This design was run with modified .lib files in place of the original ASAP7 PDK's. Gate delays, capacitances and power were changed (see the excerpt below), so these are not the results of the original ASAP7. The PDK's .lef, .gds and wire RC files are unchanged.

## src/rtl/rom_access_arbiter.sv

```systemverilog
// Two-port (CPU/debug) arbiter for the single-ported 16 KB program ROM at $C000-$FFFF.
// Optional macro ROM_ARB_STATS_EN adds saturating per-port grant counters.
module rom_access_arbiter #(
    parameter int ADDR_WIDTH   = 14,
    parameter int DATA_WIDTH   = 8,
    parameter int STARVE_LIMIT = 4
) (
    input  logic                  i_clk,
    input  logic                  i_rst,
    input  logic                  i_cpu_req,
    input  logic [15:0]           i_cpu_addr,
    output logic                  o_cpu_gnt,
    output logic                  o_cpu_rvalid,
    output logic [DATA_WIDTH-1:0] o_cpu_rdata,
    input  logic                  i_dbg_req,
    input  logic [15:0]           i_dbg_addr,
    output logic                  o_dbg_gnt,
    output logic                  o_dbg_rvalid,
    output logic [DATA_WIDTH-1:0] o_dbg_rdata,
    output logic                  o_decode_err,
    output logic [ADDR_WIDTH-1:0] o_rom_addr,
    output logic                  o_rom_cs,
    output logic                  o_rom_oe,
    input  logic [DATA_WIDTH-1:0] i_rom_data,
    output logic                  o_busy
`ifdef ROM_ARB_STATS_EN
    ,
    output logic [15:0]           o_cpu_grant_cnt,
    output logic [15:0]           o_dbg_grant_cnt
`endif
);

    localparam int            SW  = $clog2(STARVE_LIMIT + 1);
    localparam logic [SW-1:0] LIM = SW'(STARVE_LIMIT);

    typedef enum logic {
        IDLE   = 1'b0,
        ACCESS = 1'b1
    } state_t;

    state_t                r_state;
    state_t                w_state_nxt;
    logic [SW-1:0]         r_starve_cnt;
    logic                  r_owner_dbg;
    logic                  r_in_win;
    logic [ADDR_WIDTH-1:0] r_rom_addr;
    logic                  r_cpu_rvalid;
    logic                  r_dbg_rvalid;
    logic [DATA_WIDTH-1:0] r_cpu_rdata;
    logic [DATA_WIDTH-1:0] r_dbg_rdata;
    logic                  r_decode_err;
    logic                  w_gnt_cpu;
    logic                  w_gnt_dbg;
    logic [15:0]           w_sel_addr;
    logic [DATA_WIDTH-1:0] w_rd_val;

    // Debug takes the port when alone or once the CPU has starved it long enough.
    always_comb begin
        w_gnt_cpu   = 1'b0;
        w_gnt_dbg   = 1'b0;
        w_state_nxt = r_state;
        case (r_state)
            IDLE: begin
                if (!i_rst) begin
                    if (i_dbg_req && (!i_cpu_req || r_starve_cnt == LIM)) begin
                        w_gnt_dbg = 1'b1;
                    end else if (i_cpu_req) begin
                        w_gnt_cpu = 1'b1;
                    end
                end
                if (w_gnt_cpu || w_gnt_dbg) begin
                    w_state_nxt = ACCESS;
                end
            end
            ACCESS:  w_state_nxt = IDLE;
            default: w_state_nxt = IDLE;
        endcase
    end

    assign w_sel_addr = w_gnt_dbg ? i_dbg_addr : i_cpu_addr;
    assign w_rd_val   = r_in_win ? i_rom_data : {DATA_WIDTH{1'b1}};

    always_ff @(posedge i_clk) begin
        if (i_rst) begin
            r_state      <= IDLE;
            r_starve_cnt <= '0;
            r_owner_dbg  <= 1'b0;
            r_in_win     <= 1'b0;
            r_rom_addr   <= '0;
            r_cpu_rvalid <= 1'b0;
            r_dbg_rvalid <= 1'b0;
            r_cpu_rdata  <= '0;
            r_dbg_rdata  <= '0;
            r_decode_err <= 1'b0;
        end else begin
            r_state      <= w_state_nxt;
            r_cpu_rvalid <= 1'b0;
            r_dbg_rvalid <= 1'b0;
            r_decode_err <= 1'b0;
            if (w_gnt_cpu || w_gnt_dbg) begin
                r_rom_addr  <= w_sel_addr[ADDR_WIDTH-1:0];
                r_owner_dbg <= w_gnt_dbg;
                r_in_win    <= (w_sel_addr[15:14] == 2'b11);
            end
            // ROM data is only sampled at the end of an in-window ACCESS cycle.
            if (r_state == ACCESS) begin
                r_decode_err <= !r_in_win;
                if (r_owner_dbg) begin
                    r_dbg_rvalid <= 1'b1;
                    r_dbg_rdata  <= w_rd_val;
                end else begin
                    r_cpu_rvalid <= 1'b1;
                    r_cpu_rdata  <= w_rd_val;
                end
            end
            if (!i_dbg_req || w_gnt_dbg) begin
                r_starve_cnt <= '0;
            end else if (w_gnt_cpu && r_starve_cnt != LIM) begin
                r_starve_cnt <= r_starve_cnt + SW'(1);
            end
        end
    end

`ifdef ROM_ARB_STATS_EN
    logic [15:0] r_cpu_grant_cnt;
    logic [15:0] r_dbg_grant_cnt;

    always_ff @(posedge i_clk) begin
        if (i_rst) begin
            r_cpu_grant_cnt <= '0;
            r_dbg_grant_cnt <= '0;
        end else begin
            if (w_gnt_cpu && r_cpu_grant_cnt != 16'hFFFF) begin
                r_cpu_grant_cnt <= r_cpu_grant_cnt + 16'd1;
            end
            if (w_gnt_dbg && r_dbg_grant_cnt != 16'hFFFF) begin
                r_dbg_grant_cnt <= r_dbg_grant_cnt + 16'd1;
            end
        end
    end

    assign o_cpu_grant_cnt = r_cpu_grant_cnt;
    assign o_dbg_grant_cnt = r_dbg_grant_cnt;
`endif

    assign o_cpu_gnt    = w_gnt_cpu;
    assign o_dbg_gnt    = w_gnt_dbg;
    assign o_cpu_rvalid = r_cpu_rvalid;
    assign o_dbg_rvalid = r_dbg_rvalid;
    assign o_cpu_rdata  = r_cpu_rdata;
    assign o_dbg_rdata  = r_dbg_rdata;
    assign o_decode_err = r_decode_err;
    assign o_rom_addr   = r_rom_addr;
    assign o_busy       = (r_state == ACCESS);
    assign o_rom_cs     = (r_state == ACCESS) && r_in_win;
    assign o_rom_oe     = (r_state == ACCESS) && r_in_win;

endmodule

```

## config.mk

```make
export PLATFORM = asap7
export DESIGN_NAME = rom_access_arbiter
export DESIGN_NICKNAME = d
export VERILOG_FILES = /design/src/rtl/rom_access_arbiter.sv
export SDC_FILE = /design/constraint.sdc
export NUM_CORES = 1
export LEC_CHECK = 0
export BUFFER_PORTS_ARGS = -buffer_cell BUFx2_ASAP7_75t_R
export CAP_MARGIN = 20
export CORE_ASPECT_RATIO = 0.9
export CORE_MARGIN = 0.5
export CORE_UTILIZATION = 40
export CORNER = TC
export CTS_CLUSTER_SIZE = 30
export DETAILED_ROUTE_END_ITERATION = 10
export HOLD_SLACK_MARGIN = 8.0
export PLACE_DENSITY = 0.65
export SLEW_MARGIN = 10
export SYNTH_ARGS = -nofsm -noshare
export SYNTH_HDL_FRONTEND = slang
export SYNTH_SLANG_ARGS = --single-unit
export TC_NLDM_LIB_FILES = /design/modified/asap7sc7p5t_AO_RVT_TT_nldm_211120.lib /design/modified/asap7sc7p5t_INVBUF_RVT_TT_nldm_220122.lib /design/modified/asap7sc7p5t_OA_RVT_TT_nldm_211120.lib /design/modified/asap7sc7p5t_SIMPLE_RVT_TT_nldm_211120.lib /design/modified/asap7sc7p5t_SEQ_RVT_TT_nldm_220123.lib
```

## constraint.sdc

```tcl
# times in ps, capacitances in fF
create_clock -name i_clk -period 530 [get_ports i_clk]
set_input_delay 26.5 -clock i_clk [delete_from_list [all_inputs] [get_ports i_clk]]
set_output_delay 26.5 -clock i_clk [all_outputs]
set_load 0.5 [all_outputs]
```

## asap7_excerpts/config.mk

```make
# Excerpt of asap7/config.mk
# The design's config.mk overrides what is set with ?=.
export DONT_USE_CELLS          = *x1p*_ASAP7* *xp*_ASAP7*
export DONT_USE_CELLS          += SDF* ICG*
export MIN_ROUTING_LAYER       ?= M2
export MIN_CLK_ROUTING_LAYER   ?= M4
export MAX_ROUTING_LAYER       ?= M7
```

## asap7_excerpts/tech.lef

```lef
# Excerpt of asap7/lef/asap7_tech_1x_201209.lef
LAYER M1
  TYPE ROUTING ;
  DIRECTION VERTICAL ;
  PITCH 0.036 ;
  WIDTH 0.018 ;
END M1
LAYER M2
  TYPE ROUTING ;
  DIRECTION HORIZONTAL ;
  WIDTH 0.018 ;
  PITCH 0.045 0.036 ;
END M2
LAYER M3
  TYPE ROUTING ;
  DIRECTION VERTICAL ;
  PITCH 0.036 ;
  WIDTH 0.018 ;
END M3
LAYER M4
  TYPE ROUTING ;
  DIRECTION HORIZONTAL ;
  PITCH 0.048 ;
  WIDTH 0.024 ;
END M4
LAYER M5
  TYPE ROUTING ;
  DIRECTION VERTICAL ;
  PITCH 0.048 ;
  WIDTH 0.024 ;
END M5
LAYER M6
  TYPE ROUTING ;
  DIRECTION HORIZONTAL ;
  PITCH 0.064 ;
  WIDTH 0.032 ;
END M6
LAYER M7
  TYPE ROUTING ;
  DIRECTION VERTICAL ;
  PITCH 0.064 ;
  WIDTH 0.032 ;
  TYPE ROUTING ;
  DIRECTION VERTICAL ;
END M7
# Excerpt of asap7/lef/asap7sc7p5t_28_R_1x_220121a.lef
SITE asap7sc7p5t
  CLASS CORE ;
  SIZE 0.054 BY 0.270 ;
END asap7sc7p5t
```

## asap7_excerpts/setRC.tcl

```tcl
# Excerpt of asap7/setRC.tcl
# kohm/um and fF/um, for estimates until the routed wires are extracted.
set_layer_rc -layer M2 -resistance 4.62311E-02 -capacitance 1.84542E-01
set_layer_rc -layer M3 -resistance 3.63251E-02 -capacitance 1.53955E-01
set_layer_rc -layer M4 -resistance 2.03083E-02 -capacitance 1.89434E-01
set_layer_rc -layer M5 -resistance 1.93005E-02 -capacitance 1.71593E-01
set_layer_rc -layer M6 -resistance 1.18619E-02 -capacitance 1.76146E-01
set_layer_rc -layer M7 -resistance 1.25311E-02 -capacitance 1.47030E-01
set_wire_rc -signal -resistance 3.23151E-02 -capacitance 1.73323E-01
set_wire_rc -clock -resistance 5.13971E-02 -capacitance 1.44549E-01
```

## asap7_excerpts/modified/cells.lib

```liberty
/* modified .lib: these are not the original PDK's values */
/* Excerpt of the modified library that the flow read. It holds, for a selection of cell families,
   the type with the most instances after synthesis. Some cells of the worst setup path after layout
   are included. Delay tables are given for some arcs of that path, cut to the rows and columns near
   its slews and loads. Of an arc's conditions, only those that set its delay on the path are kept.
   Further tables are examples, with their first few index points only. Units and nominal
   conditions, the same in each file, are given once. Everything else is left out. */
/* /design/modified/asap7sc7p5t_AO_RVT_TT_nldm_211120.lib (modified) */
library (asap7sc7p5t_AO_RVT_TT_nldm_211120) {
  delay_model : table_lookup;
  capacitive_load_unit (1,ff);
  leakage_power_unit : "1pW";
  time_unit : "1ps";
  voltage_unit : "1V";
  nom_voltage : 0.7;
  lu_table_template (delay_template_7x7_x1) {
    variable_1 : input_net_transition;
    variable_2 : total_output_net_capacitance;
  }
  cell (AO21x1_ASAP7_75t_R) {
    area : 0.08748;
    leakage_power () {
      value : 75.2265;
    }
    pin (Y) {
      direction : output;
      function : "(A1 * A2) + (B)";
    }
    pin (A1) {
      direction : input;
      capacitance : 0.617188;
    }
    pin (A2) {
      direction : input;
      capacitance : 0.632722;
    }
    pin (B) {
      direction : input;
      capacitance : 0.633518;
    }
  }
  cell (AO32x1_ASAP7_75t_R) {
    area : 0.11664;
    pin (Y) {
      direction : output;
      function : "(A1 * A2 * A3) + (B1 * B2)";
      timing () {
        related_pin : "A3";
        timing_sense : positive_unate;
        timing_type : combinational;
        when : "(A1 * A2 * B1 * !B2)";
        cell_fall (delay_template_7x7_x1) {
          index_1 ("10, 20, 40");
          index_2 ("2.88, 5.76");
          values ( \
            "47.7014, 59.6309", \
            "50.8804, 62.8041", \
            "56.9699, 68.9094" \
          );
        }
      }
    }
    pin (A1) {
      direction : input;
      capacitance : 0.557663;
    }
    pin (A2) {
      direction : input;
      capacitance : 0.462728;
    }
    pin (A3) {
      direction : input;
      capacitance : 0.516513;
    }
    pin (B1) {
      direction : input;
      capacitance : 0.491787;
    }
    pin (B2) {
      direction : input;
      capacitance : 0.445258;
    }
  }
}
/* /design/modified/asap7sc7p5t_INVBUF_RVT_TT_nldm_220122.lib (modified) */
library (asap7sc7p5t_INVBUF_RVT_TT_nldm_211120) {
  lu_table_template (delay_template_7x7_x1) {
    variable_1 : input_net_transition;
    variable_2 : total_output_net_capacitance;
  }
  power_lut_template (power_template_7x7_x1) {
    variable_1 : input_transition_time;
    variable_2 : total_output_net_capacitance;
  }
  cell (BUFx2_ASAP7_75t_R) {
    area : 0.0729;
    leakage_power () {
      value : 150.069;
    }
    pin (Y) {
      direction : output;
      function : "A";
      timing () {
        related_pin : "A";
        timing_sense : positive_unate;
        timing_type : combinational;
        cell_rise (delay_template_7x7_x1) {
          index_1 ("10, 20, 40, 80");
          index_2 ("1.44, 2.88");
          values ( \
            "23.6727, 27.7791", \
            "27.7596, 31.8938", \
            "34.5364, 38.8", \
            "43.7194, 48.11" \
          );
        }
      }
    }
    pin (A) {
      direction : input;
      capacitance : 0.630449;
    }
  }
  cell (INVx1_ASAP7_75t_R) {
    area : 0.04374;
    leakage_power () {
      value : 35.2996;
    }
    pin (Y) {
      direction : output;
      function : "!A";
      timing () {
        related_pin : "A";
        timing_sense : negative_unate;
        timing_type : combinational;
        cell_rise (delay_template_7x7_x1) {
          index_1 ("20, 40, 80, 160");
          index_2 ("2.88, 5.76, 11.52");
          values ( \
            "23.4927, 36.0278, 61.0964", \
            "31.3421, 44.3577, 69.3894", \
            "43.0022, 60.2948, 86.5281", \
            "58.8977, 82.9956, 117.771" \
          );
        }
      }
      internal_power () {
        related_pin : "A";
        rise_power (power_template_7x7_x1) {
          index_1 ("5, 10");
          index_2 ("0.72, 1.44, 2.88");
          values ( \
            "0.119144, 0.122262, 0.124368", \
            "0.113912, 0.116853, 0.117754" \
          );
        }
      }
    }
    pin (A) {
      direction : input;
      capacitance : 0.675722;
    }
  }
}
/* /design/modified/asap7sc7p5t_OA_RVT_TT_nldm_211120.lib (modified) */
library (asap7sc7p5t_OA_RVT_TT_nldm_211120) {
  lu_table_template (delay_template_7x7_x1) {
    variable_1 : input_net_transition;
    variable_2 : total_output_net_capacitance;
  }
  power_lut_template (power_template_7x7_x1) {
    variable_1 : input_transition_time;
    variable_2 : total_output_net_capacitance;
  }
  cell (OA211x2_ASAP7_75t_R) {
    area : 0.11664;
    leakage_power () {
      value : 161.615;
    }
    pin (Y) {
      direction : output;
      function : "(A1 * B * C) + (A2 * B * C)";
      timing () {
        related_pin : "A1";
        timing_sense : positive_unate;
        timing_type : combinational;
        cell_rise (delay_template_7x7_x1) {
          index_1 ("5, 10");
          index_2 ("1.44, 2.88, 5.76");
          values ( \
            "28.1331, 32.6104, 40.0856", \
            "29.64, 34.1228, 41.5892" \
          );
        }
      }
      internal_power () {
        related_pin : "C";
        when : "(!A1 * A2 * B)";
        rise_power (power_template_7x7_x1) {
          index_1 ("5, 10, 20");
          index_2 ("1.44, 2.88, 5.76");
          values ( \
            "0.151434, 0.156409, 0.162764", \
            "0.149848, 0.154934, 0.161726", \
            "0.148719, 0.153415, 0.159798" \
          );
        }
      }
    }
    pin (A1) {
      direction : input;
      capacitance : 0.522258;
    }
    pin (A2) {
      direction : input;
      capacitance : 0.553092;
    }
    pin (B) {
      direction : input;
      capacitance : 0.421379;
    }
    pin (C) {
      direction : input;
      capacitance : 0.432766;
    }
  }
}
/* /design/modified/asap7sc7p5t_SIMPLE_RVT_TT_nldm_211120.lib (modified) */
library (asap7sc7p5t_SIMPLE_RVT_TT_nldm_211120) {
  lu_table_template (delay_template_7x7_x1) {
    variable_1 : input_net_transition;
    variable_2 : total_output_net_capacitance;
  }
  cell (AND2x2_ASAP7_75t_R) {
    area : 0.08748;
    pin (Y) {
      direction : output;
      function : "(A * B)";
      timing () {
        related_pin : "A";
        timing_sense : positive_unate;
        timing_type : combinational;
        cell_fall (delay_template_7x7_x1) {
          index_1 ("40, 80");
          index_2 ("1.44, 2.88, 5.76");
          values ( \
            "65.0822, 71.5813, 82.3989", \
            "85.2795, 92.258, 103.607" \
          );
        }
      }
    }
    pin (A) {
      direction : input;
      capacitance : 0.589658;
    }
    pin (B) {
      direction : input;
      capacitance : 0.642113;
    }
  }
  cell (AND3x1_ASAP7_75t_R) {
    area : 0.08748;
    leakage_power () {
      value : 63.4788;
    }
    pin (Y) {
      direction : output;
      function : "(A * B * C)";
      timing () {
        related_pin : "B";
        timing_sense : positive_unate;
        timing_type : combinational;
        cell_rise (delay_template_7x7_x1) {
          index_1 ("40, 80");
          index_2 ("0.72, 1.44");
          values ( \
            "61.4193, 69.2248", \
            "73.2686, 81.1265" \
          );
        }
      }
    }
    pin (A) {
      direction : input;
      capacitance : 0.719501;
    }
    pin (B) {
      direction : input;
      capacitance : 0.674678;
    }
    pin (C) {
      direction : input;
      capacitance : 0.673794;
    }
  }
  cell (NAND2x1_ASAP7_75t_R) {
    area : 0.08748;
    leakage_power () {
      value : 57.4784;
    }
    pin (Y) {
      direction : output;
      function : "(!A) + (!B)";
      timing () {
        related_pin : "A";
        timing_sense : negative_unate;
        timing_type : combinational;
        cell_rise (delay_template_7x7_x1) {
          index_1 ("5, 10");
          index_2 ("0.72, 1.44");
          values ( \
            "17.3298, 22.28", \
            "20.1945, 25.3072" \
          );
        }
      }
    }
    pin (A) {
      direction : input;
      capacitance : 1.27734;
    }
    pin (B) {
      direction : input;
      capacitance : 1.27753;
    }
  }
  cell (NOR2x1_ASAP7_75t_R) {
    area : 0.08748;
    leakage_power () {
      value : 54.9821;
    }
    pin (Y) {
      direction : output;
      function : "(!A * !B)";
      timing () {
        related_pin : "A";
        timing_sense : negative_unate;
        timing_type : combinational;
        cell_rise (delay_template_7x7_x1) {
          index_1 ("5, 10");
          index_2 ("0.72, 1.44, 2.88");
          values ( \
            "12.2499, 15.953, 23.2483", \
            "14.2345, 17.9669, 25.3" \
          );
        }
      }
    }
    pin (A) {
      direction : input;
      capacitance : 1.0314;
    }
    pin (B) {
      direction : input;
      capacitance : 1.0477;
    }
  }
  cell (OR2x2_ASAP7_75t_R) {
    area : 0.08748;
    leakage_power () {
      value : 117.145;
    }
    pin (Y) {
      direction : output;
      function : "(A) + (B)";
      timing () {
        related_pin : "A";
        timing_sense : positive_unate;
        timing_type : combinational;
        cell_rise (delay_template_7x7_x1) {
          index_1 ("5, 10, 20");
          index_2 ("1.44, 2.88, 5.76");
          values ( \
            "20.3722, 24.0869, 30.7321", \
            "22.3147, 26.047, 32.6952", \
            "26.0224, 29.7065, 36.352" \
          );
        }
      }
    }
    pin (A) {
      direction : input;
      capacitance : 0.694202;
    }
    pin (B) {
      direction : input;
      capacitance : 0.713447;
    }
  }
  cell (XNOR2x2_ASAP7_75t_R) {
    area : 0.16038;
    leakage_power () {
      value : 269.652;
    }
    pin (Y) {
      direction : output;
      function : "(A * B) + (!A * !B)";
      timing () {
        related_pin : "A";
        timing_sense : positive_unate;
        timing_type : combinational;
        when : "B";
        cell_rise (delay_template_7x7_x1) {
          index_1 ("5, 10, 20");
          index_2 ("1.44, 2.88");
          values ( \
            "28.8239, 33.6883", \
            "30.3436, 35.2075", \
            "33.3028, 38.1505" \
          );
        }
      }
    }
    pin (A) {
      direction : input;
      capacitance : 1.08937;
    }
    pin (B) {
      direction : input;
      capacitance : 1.05319;
    }
  }
}
/* /design/modified/asap7sc7p5t_SEQ_RVT_TT_nldm_220123.lib (modified) */
library (asap7sc7p5t_SEQ_RVT_TT_nldm_220123) {
  lu_table_template (delay_template_7x7) {
    variable_1 : input_net_transition;
    variable_2 : total_output_net_capacitance;
  }
  power_lut_template (passive_power_template_7x1) {
    variable_1 : input_transition_time;
  }
  cell (DFFHQNx1_ASAP7_75t_R) {
    area : 0.2916;
    leakage_power () {
      value : 236.629;
    }
    pin (QN) {
      direction : output;
      function : "IQN";
      timing () {
        related_pin : "CLK";
        timing_sense : non_unate;
        timing_type : rising_edge;
        cell_fall (delay_template_7x7) {
          index_1 ("40, 80, 160");
          index_2 ("1.44, 2.88, 5.76");
          values ( \
            "124.376, 141.252, 166.488", \
            "140.081, 156.966, 182.218", \
            "161.262, 178.14, 203.394" \
          );
        }
      }
    }
    pin (CLK) {
      direction : input;
      capacitance : 0.659883;
      internal_power () {
        when : "(!D * !QN)";
        fall_power (passive_power_template_7x1) {
          index_1 ("5, 10, 20");
          values ( \
            "0.499238, 0.496252, 0.49112" \
          );
        }
      }
    }
    pin (D) {
      direction : input;
      capacitance : 0.776763;
    }
    ff (IQN,IQNN) {
      clocked_on : "CLK";
      next_state : "!D";
    }
  }
}
```

(results with the modified .lib)
# Word level (Yosys, flattened, before mapping)
# Cells that the tools add are included.
dict set report totals {
  word_cells 45
  inputBits 44
  regBits 39
}
dict set report op_classes {
  bitwise_logic 2
  eq_ne 3
  add_sub_neg 1
  mux 15
  reduce_logical 14
}
# operator count
set op_table {}
lappend op_table {{16-bit two-way mux} 1}
lappend op_table {{1-bit two-way mux} 12}
lappend op_table {{8-bit two-way mux} 1}
lappend op_table {{1-bit logical OR} 4}
lappend op_table {{2-bit AND reduction} 2}
lappend op_table {{2-bit OR reduction} 2}
lappend op_table {{3-bit by 1-bit adder with 3-bit output (second input constant)} 1}
lappend op_table {{3-bit equality test (second input constant)} 1}
lappend op_table {{1-bit logical AND} 3}
lappend op_table {{1-bit zero test} 3}
lappend op_table {{3-bit != test (second input constant)} 1}
lappend op_table {{2-bit equality test (second input constant)} 1}
lappend op_table {{1-bit NOT} 2}
lappend op_table {{1-bit case mux with 2 select lines} 1}

# Depth between registers and ports, before layout
dict set report logic_depth {
  ltp_word 9
  ltp_mapped 6
  mapped_depth_nobuf 5
}

# Least setup slack after synthesis
# No wires, ideal clock.
dict set report synth_path {
  path_kind {register to register}
  start {register r_starve_cnt[0]}
  end {register r_starve_cnt[1]}
  setup_time_ps 38.0
  t_arrival_ps 389.9
  required_ps 492.0
  path_stages_with_launch 6
  slack_ps 102.0
  path_cell_list {DFFHQNx1 -> AND2x2 -> AO32x1 -> BUFx6f -> NAND2x2 -> AND4x2}
}
dict set report synth_via {
  elab_chain_cells 9
}
# item line
set synth_rtl {}
lappend synth_rtl {{from (decl)} 43} ;# logic [SW-1:0] r_starve_cnt;
lappend synth_rtl {{from (signal assigned)} 119} ;# r_starve_cnt <= r_starve_cnt + SW'(1);
lappend synth_rtl {{3-bit equality test} 65} ;# if (i_dbg_req && (!i_cpu_req || r_starve_cnt == LIM)) begin
lappend synth_rtl {{1-bit logical OR} 65}
lappend synth_rtl {{1-bit logical AND} 65}
lappend synth_rtl {{1-bit two-way mux} 65}
lappend synth_rtl {{1-bit two-way mux} 64} ;# if (!i_rst) begin
lappend synth_rtl {{1-bit two-way mux (2 in series)} 62} ;# case (r_state)
lappend synth_rtl {{1-bit logical OR} 116} ;# if (!i_dbg_req || w_gnt_dbg) begin
lappend synth_rtl {{2-bit OR reduction (no source line)} -}
# Parallel ways exist; a longest one is shown, timed or not. The select of a mux whose other input is x is not followed.
# A chain may end at the register's enable or synchronous reset.

# Worst setup path in the final report
dict set report layout_path {
  start {register r_starve_cnt[0]}
  end {output port o_cpu_gnt}
}
dict set report layout_via {
  elab_chain_cells 7
}
# item line
set layout_rtl {}
lappend layout_rtl {{3-bit equality test} 65}
lappend layout_rtl {{1-bit logical OR} 65}
lappend layout_rtl {{1-bit logical AND} 65}
lappend layout_rtl {{1-bit two-way mux} 65}
lappend layout_rtl {{1-bit two-way mux} 64}
lappend layout_rtl {{1-bit two-way mux (2 in series)} 62}
lappend layout_rtl {{to (decl)} 12} ;# output logic o_cpu_gnt,
# Every way passes these cells. The select of a mux whose other input is x is not followed.

# Cells and area after synthesis, for the excerpt's cell types
# lib_cell count area_um2
set synth_cell_usage {}
lappend synth_cell_usage {INVx1 52 2.274}
lappend synth_cell_usage {DFFHQNx1 39 11.372}
lappend synth_cell_usage {NAND2x1 23 2.012}
lappend synth_cell_usage {OA211x2 19 2.216}
lappend synth_cell_usage {AO21x1 19 1.662}
lappend synth_cell_usage {OR2x2 13 1.137}
lappend synth_cell_usage {AO32x1 12 1.400}
lappend synth_cell_usage {BUFx2 10 0.729}
lappend synth_cell_usage {AND3x1 5 0.437}
lappend synth_cell_usage {AND2x2 4 0.350}
lappend synth_cell_usage {NOR2x1 3 0.262}
lappend synth_cell_usage {XNOR2x2 1 0.160}
lappend synth_cell_usage {{other types (17)} 24 2.712}
lappend synth_cell_usage {{all cells} 224 26.725}

# Slew, load and delay along the final worst setup path
# Extracted parasitics: loads include the wires, and delays are computed at the effective capacitance, not at the whole load.
dict set report layout_path_start {
  path_kind {register to output}
  launch_clock_arrival_ps 75.7
}
# lib_cell arc edges input_wire_delay_ps in_slew_ps fanout load_cap_fF cell_delay_ps
set layout_arcs {}
lappend layout_arcs {DFFHQNx1 CLK->QN rise->fall 0.0 58.7 2 1.46 132.0}
lappend layout_arcs {AND2x2 A->Y fall->fall 0.1 50.9 1 0.74 67.4}
lappend layout_arcs {AO32x1 A3->Y fall->fall 0.1 18.4 5 5.17 59.6}
lappend layout_arcs {INVx1 A->Y fall->rise 0.3 51.2 5 3.64 38.2}
lappend layout_arcs {AND3x1 B->Y rise->rise 0.3 48.5 1 0.79 64.7}
lappend layout_arcs {BUFx2 A->Y rise->rise 0.1 28.6 1 1.02 29.4}
dict set report layout_path_end {
  t_arrival_ps 467.9
  required_ps 503.5
  slack_ps 35.6
}

(results with the modified .lib)
==> results.ini <==
[sta]
hold_viol_final = 0
fin_worst_skew_ps = 7.18
maxSlewHeadroom_pct = 36.4
hold-worst-slack_ps = 14.5
setup_violations = 0
timing.fmax_mhz = 2020
finalMaxSlewViolations = 0
setup-tns-final_ps = 0
worst_pin_slew_ps = 204
post-route-min-period_ps = 494
fin_crit_sh_pct = 93.3
rsz0062_at_grt = no

[die]
dieHeight_microns = 8.75
rows = 28
dieArea_sq_um = 84.2
die_w_microns = 9.62
start_util_pct = 41.4
ioPinCount = 82
core_sq_um = 64.5

[clock_tree]
post_cts_resized = 0
cts.sinks = 39
insertion_delay_ps = 76
clk_path_buf_depth = 2
cts.htree.levels = 2
root_buffer = BUFx2
tritoncts = built
cts_buffers = 5
clkTransAtPathRegs_ps = 59

[global_route]
grt_overflow = 0
grt_pass1_vias = 2347
grt_max_degree = 26
grt_usage_pct = 9.05
grt_pass1_wl_microns = 965

[route]
vias = 2448
antenna_left = 0
drc = 0
wl_per_cell_microns = 1.38
dr.pass1.iters = 3
drt_iter0_drc = 62
vias_per_cell = 5.59
wirelength_microns = 606

[critical_path]
reg2reg_from = o_busy$_SDFF_PP0_
critPathRequiredTime_ps = 503
r2r_slack_ps = 58
cp_max_fo = 5
worstPathArrival_ps = 468
worstSetupPathType = flop to output port
r2r_cells = 7
startpoint = r_starve_cnt[0]$_SDFFE_PP0P_
worstSetupStartpointType = flop
r2r_end = r_in_win$_SDFFE_PP0P_
crit_path_end_kind = output port
crit_end = o_cpu_gnt

[power]
powerDensity_nw_per_um2 = 4790
switchingPower_uw = 63.9
leakagePower_nw = 33.5
irDropWorstVdd_mv = 1.65
seq_power_share_pct = 44.7
combPwrFrac_pct = 28.5
intPower_uw = 126
pwr-share-clk_pct = 26.8
swShare_pct = 33.6
power_uw = 190

[logic_synthesis]
syn_inst = 224
synth_nets = 268
synth_top_cell_by_area = DFFHQNx1
yosys.area.top_type_share_pct = 42.6
ys_types = 29
syn-cell-area_sq_um = 26.7
synth-seq-area-share_pct = 42.6
syn_avg_cell_area_sq_um = 0.119
netlist_top_cells_area = DFFHQNx1 43%, INVx1 8.5%, OA211x2 8.3%
synthArstFlopShare_pct = 0
synth-main-ff-cell = DFFHQNx1
synth_seq_cells = 39
yosys_warnings = 1

[cells_and_area]
final_common_cell = BUFx2
syn2layout_area_growth_pct = 48.7
utilization_pct = 61.6
drive_above_1_share_pct = 56.5
diodes = 0
nNetsFinal = 425
mostFrequentLayoutCells = 168 x BUFx2, 52 x INVx1, 39 x DFFHQNx1
nFillCells = 345

[job]
maxCapViolations = 0

[outcome]
status = completed

[hold_path]
hp-class = input port to flop
worstHoldPathCells = 4

[placed_design]
gpl.final_weighted_congestion = 0.517
port_buffers = 81
dpl.hpwl_microns = 379

metal layers:
layer  GRT usage [%]  vias to the layer above  routed length, microns
M1                 -                     1039                       -
M2              18.4                     1210                     218
M3              17.2                      162                     283
M4              4.71                       37                      68
M5              4.23                        0                      35
M6                 0                        0                       0
M7                 0                        -                       0
critical path, cell delays in order, from the launching register on:
cell and delay, ps:
DFFHQNx1 132, AND2x2 67, AO32x1 60, INVx1 38, AND3x1 65, BUFx2 29
cells by family after synthesis:
group / synth area share (%)
AOI/OAI and AO/OA: 22.5
xor gates and xnor gates: 0.600
buffers and inverters: 13.8
DFF: 42.6
and+or+nand+nor: 20.6
cell type report:
class                           instances  area, sq um  area share [%]
Sequential cell                        39         11.4            28.6
Clock inverter                          3        0.219           0.550
Inverter                               53         2.35            5.91
Clock buffer                            5        0.365           0.917
Timing Repair Buffer                  166         12.1            30.6
Multi-Input combinational cell        116         11.7            29.3
Tap cell                               56         1.63            4.11
flip-flops by register name, summed over array words and instances (netlist names), 3 cells and up:
name,flops
o_rom_addr,14
o_dbg_rdata,8
o_cpu_rdata,8
r_starve_cnt,3
power groups by stage:
| stage | registers, mW | logic, mW | clock network, mW |
|---|---|---|---|
| after detailed placement | 0.0884 | 0.0417 | 0 |
| after floorplan | 0.0874 | 0.0294 | 0 |
| final | 0.0850 | 0.0542 | 0.0510 |
| after global routing | 0.0853 | 0.0566 | 0.0539 |
| after CTS | 0.0850 | 0.0534 | 0.0512 |
| after global placement | 0.0884 | 0.0417 | 0 |
synth_stat cells, types with 3 or more instances:
| master | n |
|---|---|
| INVx1 | 52 |
| DFFHQNx1 | 39 |
| NAND2x1 | 23 |
| AO21x1 | 19 |
| OA211x2 | 19 |
| OR2x2 | 13 |
| AO32x1 | 12 |
| BUFx2 | 10 |
| AND3x1 | 5 |
| AND2x2 | 4 |
| BUFx3 | 4 |
| AOI21x1 | 3 |
| NOR2x1 | 3 |
| OR3x1 | 3 |
how the worst min path moves through the flow:
stage                     slack, ps      startpoint                    endpoint
after global placement           72           i_rst     o_dbg_rvalid$_SDFF_PP0_
after detailed placement         72           i_rst     o_dbg_rvalid$_SDFF_PP0_
after global routing             11  i_dbg_addr[15]       r_in_win$_SDFFE_PP0P_
final                            14  i_dbg_addr[15]       r_in_win$_SDFFE_PP0P_
after CTS                         8   i_cpu_addr[8]  o_rom_addr[8]$_SDFFE_PP0P_
after floorplan                  53   i_cpu_addr[9]  o_rom_addr[9]$_SDFFE_PP0P_
through the flow:
stage,instance area [sq um],setup slack [ps],std cells
after global routing,39.7,19.7,438
after detailed placement,33.1,57.5,347
after floorplan,26.7,102,224
after CTS,39.5,33.7,435
after global placement,33.1,67.9,347
final,39.7,35.6,438
repair_timing:
action / 4_1_cts / 5_1_grt
hold endpoints to repair: 33 / 3
hold buffers: 79 / 3
setup endpoints to repair: 1 / 0
setup buffers: 1 / 0
Power figures use the tool's default switching activity.
